<file path="src/rtl/writeback_scoreboard.sv">
// Write-back stage: registers the MEM-stage result onto the register-file write port and
// tracks outstanding writes per register so decode can be stalled on RAW hazards.
module writeback_scoreboard #(
    parameter int unsigned NUM_REGS = 32,
    parameter int unsigned CNT_W    = 2,
    parameter int unsigned DATA_W   = 32
) (
    input  logic              clk,
    input  logic              rst_n,
    input  logic              issue_valid,
    input  logic              issue_reg_write,
    input  logic [4:0]        issue_dest,
    input  logic [4:0]        issue_rs,
    input  logic [4:0]        issue_rt,
    input  logic              issue_use_rt,
    output logic              stall,
    input  logic              mem_valid,
    input  logic              mem_reg_write,
    input  logic              mem_to_reg,
    input  logic [4:0]        mem_dest,
    input  logic [DATA_W-1:0] alu_result,
    input  logic [DATA_W-1:0] mem_read_data,
    output logic              write_en,
    output logic [4:0]        write_reg,
    output logic [DATA_W-1:0] write_data,
    output logic              busy
);

    localparam logic [CNT_W-1:0] CNT_MAX = '1;

    logic [CNT_W-1:0]    cnt_q [NUM_REGS];
    logic [CNT_W-1:0]    cnt_d [NUM_REGS];
    logic                write_en_q;
    logic [4:0]          write_reg_q;
    logic [DATA_W-1:0]   write_data_q;
    logic [NUM_REGS-1:0] retire;
    logic [NUM_REGS-1:0] pending;
    logic [NUM_REGS-1:0] inc;
    logic [NUM_REGS-1:0] dec;
    logic                dest_full;
    logic                accept;

    // The register file writes in the first half-cycle, so a retiring write is already visible.
    always_comb begin
        for (int r = 0; r < NUM_REGS; r++) begin
            retire[r]  = write_en_q && (write_reg_q == 5'(r));
            pending[r] = (r != 0) &&
                         (cnt_q[r] > (retire[r] ? CNT_W'(1) : CNT_W'(0)));
        end
    end

    always_comb begin
        dest_full = issue_reg_write && (issue_dest != '0) &&
                    (cnt_q[issue_dest] == CNT_MAX) && !retire[issue_dest];
        stall     = issue_valid &&
                    (pending[issue_rs] || (issue_use_rt && pending[issue_rt]) || dest_full);
        accept    = issue_valid && !stall;
    end

    always_comb begin
        busy = 1'b0;
        for (int r = 0; r < NUM_REGS; r++) begin
            inc[r]   = accept && issue_reg_write && (r != 0) && (issue_dest == 5'(r));
            dec[r]   = retire[r] && (cnt_q[r] != '0);
            cnt_d[r] = cnt_q[r];
            if (inc[r] && !dec[r] && (cnt_q[r] != CNT_MAX)) begin
                cnt_d[r] = cnt_q[r] + CNT_W'(1);
            end else if (dec[r] && !inc[r]) begin
                cnt_d[r] = cnt_q[r] - CNT_W'(1);
            end
            busy = busy | (cnt_q[r] != '0);
        end
    end

    always_ff @(posedge clk or negedge rst_n) begin
        if (!rst_n) begin
            for (int r = 0; r < NUM_REGS; r++) begin
                cnt_q[r] <= '0;
            end
            write_en_q   <= 1'b0;
            write_reg_q  <= '0;
            write_data_q <= '0;
        end else begin
            cnt_q        <= cnt_d;
            write_en_q   <= mem_valid && mem_reg_write && (mem_dest != '0);
            write_reg_q  <= mem_dest;
            write_data_q <= mem_to_reg ? mem_read_data : alu_result;
        end
    end

    assign write_en   = write_en_q;
    assign write_reg  = write_reg_q;
    assign write_data = write_data_q;

    // A retire with nothing outstanding means the pipeline lost track of an issue.
    retire_has_pending: assert property (@(posedge clk) disable iff (!rst_n)
        write_en_q |-> (cnt_q[write_reg_q] != '0));

endmodule

</file>
<file path="config.mk">
export PLATFORM = asap7
export DESIGN_NAME = writeback_scoreboard
export DESIGN_NICKNAME = d
export VERILOG_FILES = /design/src/rtl/writeback_scoreboard.sv
export SDC_FILE = /design/constraint.sdc
export NUM_CORES = 1
export LEC_CHECK = 0
export BUFFER_PORTS_ARGS = -buffer_cell BUFx4_ASAP7_75t_R
export CAP_MARGIN = 10
export CELL_PAD_IN_SITES_DETAIL_PLACEMENT = 0
export CELL_PAD_IN_SITES_GLOBAL_PLACEMENT = 2
export CORE_ASPECT_RATIO = 0.8
export CORE_MARGIN = 1.5
export CORE_UTILIZATION = 39
export CORNER = BC
export DETAILED_ROUTE_END_ITERATION = 8
export PLACE_DENSITY_LB_ADDON = 0.12
export SLEW_MARGIN = 10
export SYNTH_ARGS = -nofsm -noshare
export SYNTH_HDL_FRONTEND = slang
export SYNTH_SLANG_ARGS = --single-unit
</file>
<file path="constraint.sdc">
# times in ps, capacitances in fF
create_clock -name clk -period 360 [get_ports clk]
set_input_delay 0 -clock clk [delete_from_list [all_inputs] [get_ports clk]]
set_output_delay 0 -clock clk [all_outputs]
set_load 1 [all_outputs]
</file>
==> run summary, run 1 <==
Root Driver -> BUFx4
Routed WL -> 4469 um
CTS HTree Levels -> 3
Detail Placement HPWL -> 3238 um
Compound-Gate Fraction of Synth Area -> 0.2603
fmax -> 2804 MHz
adder-cell share of the synthesized area -> 0
starting density of the core -> 0.3995
worst setup path class -> reg2reg
setup violators final -> 0
clk buf depth -> 2
flop-to-flop setup slack -> 3 ps
post-synthesis cell count -> 1031
hold_ws -> 6.880 ps
Worst path max stage delay -> 46 ps
WP data arrival -> 397 ps
Largest register FFs -> 64
RSZ-0062 raised after global routing -> true
crit path max-delay cell type -> DFFASRHQNx1
Core Area -> 324.3 um^2
Via Count -> 12600
largest net degree at the start of global routing -> 49
Die Y -> 19.30 um
ys async rst share -> 1.000
Num CTS Buffers -> 9
num rows -> 59
Wirelength per Cell -> 2.778 um
mapped cell area -> 129.5 um^2
Buffers on Ports -> 131
startpoint types -> register
Final Hold Fails -> 0
vias per cell -> 7.830
Least-Margin Pin Slew -> 176.1 ps
die area -> 451.2 um^2
initial DRC count -> 329
CP endpoint kind -> register
routability congestion estimate -> 0.6214
Area Overhead vs Synth -> 31.94%
Nets -> 1578
largest family of logic cells by synthesized area -> simple AND/OR/NAND/NOR gates
Min Clock Period, post-route -> 356.7 ps
status -> finished clean
sequential element share of the synthesized area -> 0.2985
commonest non-fill, non-tap cell in the layout -> BUFx2
Slew Viols, Final -> 0
critical-path cell list -> BUFx6f, INVx4, AND4x2, BUFx3, AND3x1, OA33x2, AO32x1, AO21x1, OA221x2, BUFx3, BUFx6f, AND4x1, AO221x1
Max FO, Critical Path -> 30
placed cells -> 1330
class of the worst hold path -> in2reg
DRC -> 0
Worst path top cell family by delay -> compound AO/OA/AOI/OAI gates
clock latency at the later pin of the worst-skew pair -> 54 ps
Main synth FF type -> DFFASRHQNx1
largest cells by area after synthesis -> DFFASRHQNx1 (30%), AND2x2 (7.2%), AND3x1 (5.3%)
Synth area leader -> DFFASRHQNx1
#FFs+latches synth -> 102
final cycle utilization of the critical path -> 0.9908
gr usage total -> 0.1158
Finished Layout Cells -> 1609
vias in the first global route -> 10750
Die W -> 23.38 um
DR pass1 iterations -> 4
placed cell areas -> 147.3 um^2
Simple-Gate Fraction of Synth Area -> 0.3049
Clock Skew -> 4.752 ps
TritonCTS clock tree -> built
IO Pins -> 132
clk slew on worst S/H paths -> 24 ps
Finished Cell Area -> 170.9 um^2
antenna-violating nets left -> 0
Yosys warning count -> 1
gr ovfl total -> 0
CTS Sinks -> 102
area share of xor/xnor cells in the synthesized design -> 0.04074
Synth cell types -> 44
most frequent cells in the layout -> BUFx2 (230), BUFx4 (141), INVx1 (115)
Yosys top cell area share -> 0.2985
pwr dens -> 8473 nW/um^2
Final TNS setup -> 0 ps
global-route wire length before repair -> 6418 um
share of cells above drive strength 1 -> 0.4956
Max-cap violations -> 0
Worst Path Required -> 400 ps
max_slew headroom -> 0.4496
Critical path buffers and inverters -> 5
Mapped Avg Cell Area -> 0.1256 um^2
ant diodes -> 0
Pleak -> 98.14 nW
Worst VDD drop -> 0.003279 V
-- tightest hold or removal path: stages --
cell,delay (ps)
BUFx2,10
BUFx4,17
BUFx2,12
AND3x1,10
BUFx2,12
BUFx2,13
-- logic make-up (layout without fill, tap and decap cells) --
logic type             Yosys count  in the layout
XOR/XNOR                        32             32
other                            1            102
flip-flops                     102            102
AND/OR/NAND/NOR                426            428
AO/OA/AOI/OAI                  265            265
buffers and inverters          205            562
-- report_power, final --
group          total [mW]  internal, mW  switching [mW]
clock network       0.272         0.111           0.161
logic               0.693         0.379           0.314
registers           0.483         0.389          0.0949
-- routing by layer --
layer	global-route usage	vias up	wire length, um
M1	-	4467	-
M2	0.2794	6937	1752
M3	0.2157	1033	1982
M4	0.04680	153	569
M5	0.02524	6	151
M6	0	3	11
M7	0	-	1
-- synth_stat cells, drive strengths merged (2+ instances only) --
cell type	number
INV	120
AND2	107
DFFASRHQN	102
BUF	85
AND3	78
NAND2	73
AO21	66
OA211	52
NOR2	46
AND4	45
OA21	38
AO221	29
OR3	29
AND5	21
AO31	20
AO32	19
XNOR2	17
XOR2	15
OAI21	10
OA221	9
OR4	9
OR2	8
OR5	7
OA22	5
OA31	4
AOI22	3
OA33	3
AOI221	2
NOR3	2
-- final timing paths --
path | from | endpoint | cells after the start
worst min-delay path | mem_valid | write_en | 6
worst max register to register | write_reg[1] | cnt_q[17] | 13
min in group asynchronous | rst_n | cnt_q[10] | 6
worst min register to register | cnt_q[63] | cnt_q[62] | 1
worst max-delay path | write_reg[1] | cnt_q[17] | 13
max in group asynchronous | rst_n | cnt_q[57] | 6
-- per-stage QoR --
| stage | total power, mW | util | setup slack [ps] |
|---|---|---|---|
| 5_1_grt | 1.494 | 0.5270 | -2.096 |
| 4_1_cts | 1.426 | 0.5172 | 0.6391 |
| 2_1_floorplan | 0.9569 | - | 39.23 |
| 6_report | 1.448 | 0.5270 | 3.305 |
| 3_3_place_gp | 1.090 | 0.4541 | 10.74 |
| 3_5_place_dp | 1.088 | 0.4541 | 6.450 |
-- what timing repair did --
item | 4_1_cts | 5_1_grt
setup endpoints to repair | 1 | 1
pin swaps | 2 | 22
endpoints found under the hold margin | 121 | 0
gates cloned | 1 | 3
hold buffers | 229 | 0
setup buffers | 11 | 19
resized for setup | 10 | 21
-- cell type report --
| type | count | area, um^2 |
|---|---|---|
| fillers | 1766 | 153.4 |
| multi-input cells | 725 | 79.97 |
| flip-flops and latches | 102 | 38.67 |
| repair buffers | 426 | 36.90 |
| inverters | 120 | 5.380 |
| tie cells | 102 | 4.461 |
| well taps | 118 | 3.441 |
| clock buffers | 12 | 1.458 |
| clock inverters | 4 | 0.6415 |
Note: power is estimated with default switching activity, not from simulation.
==> inputs of run 2 (changes only) <==
REMOVE_ABC_BUFFERS = 1   (was default)
==> run summary, run 2 (synthesis results as in run 1) <==
fmax -> 2793 MHz
Pleak -> 96.67 nW
WP data arrival -> 398 ps
Wirelength per Cell -> 2.787 um
Least-Margin Pin Slew -> 243.9 ps
final design utilization -> 0.5234
M4 Wirelength -> 505 um
Die Y -> 19.30 um
Final Hold Fails -> 0
Worst R2R End -> cnt_q[51]
Max FO, Critical Path -> 29
Largest register FFs -> 64
startpoint types -> register
Root Driver -> BUFx4
vias per cell -> 7.779
Nets -> 1570
flop-to-flop setup slack -> 2 ps
Final TNS setup -> 0 ps
placed cells -> 1330
CTS HTree Levels -> 3
starting density of the core -> 0.3995
gr ovfl total -> 0
Detail Placement HPWL -> 3211 um
Num CTS Buffers -> 9
pwr dens -> 8296 nW/um^2
Slew Viols, Final -> 0
M3 wire length -> 2078 um
Worst VDD drop -> 0.002899 V
final cycle utilization of the critical path -> 0.9945
commonest non-fill, non-tap cell in the layout -> BUFx2
largest net degree at the start of global routing -> 63
antenna-violating nets left -> 0
reg2reg start -> write_reg[0]
Die W -> 23.38 um
Clock Skew -> 4.823 ps
wire length on M2 -> 1735 um
CP Launch Point -> write_reg[0]
Area Overhead vs Synth -> 31.04%
num rows -> 59
initial DRC count -> 375
setup violators final -> 0
CP endpoint kind -> register
Reg2Reg Depth -> 13
die area -> 451.2 um^2
worst setup margin -> 1.973 ps
clk buf depth -> 2
worst slack, placed -> 13.43 ps
IO Pins -> 132
gr usage total -> 0.1164
vias in the first global route -> 10880
global-route wire length before repair -> 6463 um
worst setup path class -> reg2reg
max_slew headroom -> 0.2378
Routed WL -> 4462 um
share of cells above drive strength 1 -> 0.4869
hold_ws -> 2.586 ps
class of the worst hold path -> in2async
DR pass1 iterations -> 4
clk slew on worst S/H paths -> 26 ps
TritonCTS clock tree -> built
routability congestion estimate -> 0.6389
Via Count -> 12450
Buffers on Ports -> 131
Finished Layout Cells -> 1601
Core Area -> 324.3 um^2
status -> finished clean
Max-cap violations -> 0
clock latency at the later pin of the worst-skew pair -> 55 ps
Min Clock Period, post-route -> 358.0 ps
CTS Sinks -> 102
ant diodes -> 0
critical path capture point -> cnt_q[51]
Worst Path Required -> 400 ps
most frequent cells in the layout -> BUFx2 (230), BUFx4 (141), INVx1 (115)
DRC -> 0
[run 2: cell types whose count changed in the layout (fill, tap and decap cells not counted), moves of 2 or more]
cell | previous run | this run
BUFx3 | 51 | 42
AND4x1 | 38 | 41
AND4x2 | 7 | 4
BUFx12 | 2 | 0
BUFx6f | 12 | 14
INVx2 | 2 | 4
INVx3 | 2 | 4
[run 2: where the power goes]
part / leakage, nW / internal [mW] / switching (mW) / total, mW
Sequential: 11.3 / 0.389 / 0.0976 / 0.486
Combinational: 84.2 / 0.374 / 0.308 / 0.681
Clock: 1.19 / 0.0756 / 0.165 / 0.241
Total: 96.7 / 0.838 / 0.570 / 1.41
[run 2: final cells by class]
type	count	area, um^2
fill	1792	154.5
multi-input combinational	723	79.40
sequential	102	38.67
timing repair buffer	420	36.42
inverter	120	5.351
tie	102	4.461
tap	118	3.441
clock inverter	7	1.094
clock buffer	9	0.9185
[run 2: worst min-delay path by stage]
stage | slack, ps | from | end
floorplan | -17 | rst_n | cnt_q[0]
global placement | 7 | mem_dest[3] | write_reg[3]
detailed placement | 7 | mem_dest[3] | write_reg[3]
CTS | 3 | mem_valid | write_en
global route | 4 | alu_result[28] | write_data[28]
finish | 3 | rst_n | write_data[19]
[run 2: metrics by stage]
stage,total power [mW],cell area (um^2)
2_1_floorplan,0.9021,126.9
3_3_place_gp,1.087,147.1
3_5_place_dp,1.087,147.1
4_1_cts,1.395,167.2
5_1_grt,1.453,169.8
6_report,1.408,169.8
[run 2: worst max-delay path, stage by stage (launching register included)]
cell and delay [ps]:
DFFASRHQNx1 46, BUFx6f 21, INVx4 16, AND5x1 40
BUFx3 19, AO21x1 14, OA21x2 17, AO31x2 18
AO221x1 21, OA21x2 23, BUFx3 16, BUFx10 19
AND4x1 26, AO221x1 20
[run 2: routing by layer]
metal / global-route usage / up-vias / share of wire
M6: 0 / 0 / 0
M2: 0.2747 / 6941 / 0.39
M7: 0 / - / 0
M3: 0.2291 / 927 / 0.47
M5: 0.02452 / 0 / 0.032
M4: 0.03904 / 134 / 0.11
M1: - / 4452 / -
[run 2: what timing repair did]
item / CTS / global route
hold endpoints to repair: 129 / 0
gates resized for setup: 12 / 14
setup buffers: 9 / 17
endpoints found under the setup margin: 1 / 33
pin swaps: 2 / 8
gates cloned: 0 / 2
hold buffers: 229 / 0
